### src/rtl/tnoc_vc_arbiter.sv
// Output-link arbiter for CHANNELS virtual channels: round-robin between packets,
// wormhole lock inside a packet, per-VC downstream credit counters.
module tnoc_vc_arbiter #(
    parameter int  CHANNELS = 2,
    parameter int  CREDITS  = 4,
    localparam int VC_W     = (CHANNELS > 1) ? $clog2(CHANNELS) : 1,
    localparam int CNT_W    = $clog2(CREDITS + 1)
) (
    input  logic                clk,
    input  logic                rst_n,
    input  logic [CHANNELS-1:0] vc_valid,
    input  logic [CHANNELS-1:0] vc_head,
    input  logic [CHANNELS-1:0] vc_tail,
    output logic [CHANNELS-1:0] vc_ready,
    output logic                out_valid,
    input  logic                out_ready,
    output logic [VC_W-1:0]     out_vc,
    input  logic [CHANNELS-1:0] credit_return,
    output logic [CHANNELS-1:0] vc_available,
    output logic                credit_error
);

    typedef enum logic {IDLE, LOCKED} state_t;

    state_t              state;
    logic [VC_W-1:0]     rr_ptr;
    logic [VC_W-1:0]     lock_vc;
    logic [VC_W-1:0]     last_vc;
    logic [CNT_W-1:0]    credit_cnt [CHANNELS];

    logic [CHANNELS-1:0] eligible;
    logic [CHANNELS-1:0] overflow;
    logic                grant_found;
    logic [VC_W-1:0]     grant_idx;
    logic [VC_W-1:0]     next_ptr;
    logic                xfer;

    always_comb begin
        for (int i = 0; i < CHANNELS; i++) begin
            vc_available[i] = (credit_cnt[i] != '0);
            overflow[i]     = credit_return[i] & ~vc_ready[i] &
                              (credit_cnt[i] == CNT_W'(CREDITS));
        end
        eligible = vc_valid & vc_available;
    end

    // Scan offsets from the top down so the lowest offset from rr_ptr wins last.
    always_comb begin
        int idx;
        // NOTE: every combinational output gets a default first so no latch is inferred.
        grant_found = 1'b0;
        grant_idx   = '0;
        idx         = 0;
        if (state == LOCKED) begin
            grant_found = eligible[lock_vc];
            grant_idx   = lock_vc;
        end else begin
            for (int k = CHANNELS - 1; k >= 0; k--) begin
                idx = int'(rr_ptr) + k;
                if (idx >= CHANNELS) idx = idx - CHANNELS;
                if (eligible[idx]) begin
                    grant_found = 1'b1;
                    grant_idx   = VC_W'(idx);
                end
            end
        end
    end

    // Gating with rst_n keeps the link quiet while reset is held.
    assign out_valid = grant_found & rst_n;
    assign xfer      = out_valid & out_ready;
    assign vc_ready  = xfer ? (CHANNELS'(1) << grant_idx) : '0;
    assign out_vc    = out_valid ? grant_idx : last_vc;
    assign next_ptr  = (grant_idx == VC_W'(CHANNELS - 1)) ? '0 : grant_idx + VC_W'(1);

    always_ff @(posedge clk or negedge rst_n) begin
        if (!rst_n) begin
            state   <= IDLE;
            rr_ptr  <= '0;
            lock_vc <= '0;
            last_vc <= '0;
        end else begin
            // NOTE: sequential state uses non-blocking assignments so every flop samples pre-edge values.
            if (out_valid) last_vc <= grant_idx;
            if (xfer) begin
                if (vc_tail[grant_idx]) begin
                    rr_ptr <= next_ptr;
                    state  <= IDLE;
                end else if (state == IDLE && vc_head[grant_idx]) begin
                    state   <= LOCKED;
                    lock_vc <= grant_idx;
                end
            end
        end
    end

    // A transfer and a credit return in the same cycle cancel out.
    always_ff @(posedge clk or negedge rst_n) begin
        if (!rst_n) begin
            // NOTE: the counter array is real state, so every entry is reset, not left to power-up.
            for (int i = 0; i < CHANNELS; i++) credit_cnt[i] <= CNT_W'(CREDITS);
            credit_error <= 1'b0;
        end else begin
            for (int i = 0; i < CHANNELS; i++) begin
                if (vc_ready[i] && !credit_return[i])
                    credit_cnt[i] <= credit_cnt[i] - CNT_W'(1);
                else if (credit_return[i] && !vc_ready[i] && !overflow[i])
                    credit_cnt[i] <= credit_cnt[i] + CNT_W'(1);
            end
            credit_error <= |overflow;
        end
    end

endmodule

### config.mk
export PLATFORM = asap7
export DESIGN_NAME = tnoc_vc_arbiter
export DESIGN_NICKNAME = d
export VERILOG_FILES = /design/src/rtl/tnoc_vc_arbiter.sv
export SDC_FILE = /design/constraint.sdc
export NUM_CORES = 1
export LEC_CHECK = 0
export ABC_AREA = 1
export ABC_CLOCK_PERIOD_IN_PS = 820
export BUFFER_PORTS_ARGS = -buffer_cell BUFx2_ASAP7_75t_R
export CAP_MARGIN = 20
export CELL_PAD_IN_SITES_DETAIL_PLACEMENT = 2
export CELL_PAD_IN_SITES_GLOBAL_PLACEMENT = 2
export CORE_ASPECT_RATIO = 0.5
export CORE_MARGIN = 1
export CORE_UTILIZATION = 30
export CORNER = WC
export DETAILED_ROUTE_END_ITERATION = 16
export PLACE_DENSITY = 0.66
export SYNTH_ARGS = -nofsm -noshare
export SYNTH_HDL_FRONTEND = slang
export SYNTH_SLANG_ARGS = --single-unit
### constraint.sdc
# times in ps, capacitances in fF
create_clock -name clk -period 820 [get_ports clk]
set_input_delay 41 -clock clk [delete_from_list [all_inputs] [get_ports clk]]
set_output_delay 41 -clock clk [all_outputs]
set_load 5 [all_outputs]
==> impl_metrics.tcl <==
set metrics [dict create \
    ctsHoldBuffers 1 \
    io_pins 18 \
    cp.required_ps 779 \
    synth_top_area_cell "DFFASRHQNx1" \
    irDropWorstVdd_mv 1.03 \
    cts_tree "done" \
    synth.area.top_cells "DFFASRHQNx1, NOR2x1, NAND2x1, OAI21x1, INVx1" \
    fill_cells 280 \
    setup_tns_ps 0 \
    cp_max_fo 6 \
    reg2reg_from "credit_cnt[3]" \
    cts_resized 0 \
    drc 0 \
    period_needed_ps 522 \
    fin_nets 147 \
    synth.distinct_cells 22 \
    maxCapViolations 0 \
    setup.worst_path.end_class "output port" \
    initial_core_util_pct 31.0 \
    fin_crit_sh_pct 63.7 \
    rsz0062_at_grt "no" \
    setup_viol 0 \
    grt_pass1_vias 942 \
    port_buffers 17 \
    slew_violations 0 \
    wl_um 253 \
    synth_seq_cells 11 \
    core_um2 43.1 \
    cts_max_level 1 \
    grt.total_usage_pct 4.50 \
    clockRootBuffer "BUFx2" \
    syn_area_um2 13.4 \
    clock_path_buffers 2 \
    clock_skew_ps 4.45 \
    worstPathArrival_ps 481 \
    layout.cells.non_filler 169 \
    start_kind "flip-flop" \
    dp_hpwl_um 217 \
    power_density_nw_per_um2 5680 \
    grt_pass1_wl_um 439 \
    hold_class "in -> async" \
    status "completed" \
    max_freq_ghz 1.92 \
    clk_latency_ps 60 \
    area_delta_synth_final_pct 22.7 \
    cts_setup_buffers 0 \
    p_leak_nw 137 \
    chipWidth_um 11.4 \
    grt_max_degree 13 \
    die_area_um2 76.8 \
    critical_path_class "reg -> out" \
    overflow 0 \
    hold_ws_ps 4.88 \
    path_clk_slew_ps 33 \
    dp.cells 164 \
    first_pass_iters 1 \
    ys_seq_area_share_pct 31.2 \
    place.gp.congestion 0.499 \
    vias 933 \
    cts_num_sinks 11 \
    synth_top_cell_area_share_pct 31.2 \
    numCtsBuffers 3 \
    startpoint "credit_cnt[3]" \
    placementRows 17 \
    tightest_slew_ps 124 \
    drt_iter0_drc 0 \
    avgSynthCellArea_um2 0.130 \
    hold_viol_final 0 \
    fp.dieH_um 6.72 \
    yosys_warnings 1 \
    drive_gt1_share_pct 27.4 \
    syn_inst 103 \
    via_per_inst 5.52 \
    route.antenna.remaining_nets 0 \
    relSlewSlack_pct 61.3 \
    routedWlPerCell_um 1.50 \
    diodes 0 \
]
-- routing by layer --
layer  track usage [%]  vias up  wire length [um]
M5                1.36        0                11
M7                   0        -                 0
M1                   -      367                 -
M6                   0        0                 0
M2                9.80      519               111
M3                9.11       30               116
M4                1.64       17                13
-- power breakdown --
group          leakage [nW]  switching, mW  internal [mW]
Combinational           108         0.0333         0.0203
Clock                  3.77        0.00424        0.00384
Sequential             25.7        0.00980         0.0214
Total                   137         0.0474         0.0456
-- worst max-delay path: stages, from the launching register on --
cell         delay [ps]
DFFASRHQNx1         136
NAND3x2              53
NAND3x1              30
NAND2x1              70
INVx3                40
AO21x1               44
BUFx2                45
-- sequential cells by signal, summed over array words and instances (netlist names) --
| signal | flops |
|---|---|
| rr_ptr | 1 |
| lock_vc | 1 |
| credit_cnt | 6 |
| state | 1 |
| last_vc | 1 |
| credit_error | 1 |
-- cells in the final DEF, fill, tap and decap left out --
cell,synthesis,layout
BUFx2,0,22
INVx1,18,18
NOR2x1,15,15
NAND2x1,13,13
DFFASRHQNx1,11,11
TIEHIx1,1,11
OAI21x1,8,8
AOI21x1,6,6
NAND3x1,4,4
NOR2x2,4,4
AO21x1,4,4
NAND2x2,3,3
NAND3x2,2,2
INVx2,2,2
AND3x1,2,2
AND2x2,2,2
NOR3x1,2,2
INVx3,1,1
AOI211x1,1,1
AO22x1,1,1
XOR2x2,1,1
XOR2x1,1,1
XNOR2x1,1,1
-- cell usage after synthesis (all sizes together) --
cell type and n:
XNOR2 1, OAI21 8, AOI211 1, NOR3 2
XOR2 2, NAND3 6, TIEHI 1, AO21 4
INV 21, AOI21 6, AND2 2, AO22 1
NOR2 19, DFFASRHQN 11, AND3 2, NAND2 16
-- final timing paths --
check                                end  slack, ps  cells after the start
max in group asynchronous  credit_cnt[5]        760                      2
hold / removal             credit_cnt[0]          5                      2
setup reg to reg           credit_cnt[5]        313                      9
hold reg to reg                    state        104                      1
setup / recovery                  out_vc        298                      6
min in group clk                   state         39                      4
-- cell families after synthesis --
family / count (synthesis) / share of synthesized area (%)
AOI/OAI and AO/OA: 20 / 17.1
xor gates and xnor gates: 3 / 3.82
buffers and inverters: 21 / 7.31
DFF: 11 / 31.2
other: 1 / 0.328
and+or+nand+nor: 47 / 40.2
-- area by class of cell --
class	count	area [um^2]	share of cell area (%)
Clock buffer	4	0.292	1.78
Timing Repair Buffer	18	1.31	8.01
Tie cell	11	0.481	2.94
Multi-Input combinational cell	70	8.16	49.8
Inverter	21	0.977	5.96
Tap cell	34	0.991	6.05
Sequential cell	11	4.17	25.4
-- per-stage QoR --
step	util, %	worst slack (ps)	power (mW)	area [um^2]
finish	38.0	298	0.0931	16.4
global route	38.0	273	0.0979	16.4
CTS	38.0	294	0.0943	16.4
detailed placement	37.2	313	0.0859	16.0
global placement	37.2	320	0.0858	16.0
floorplan	-	292	0.0771	13.8
Power figures use the tool's default switching activity.
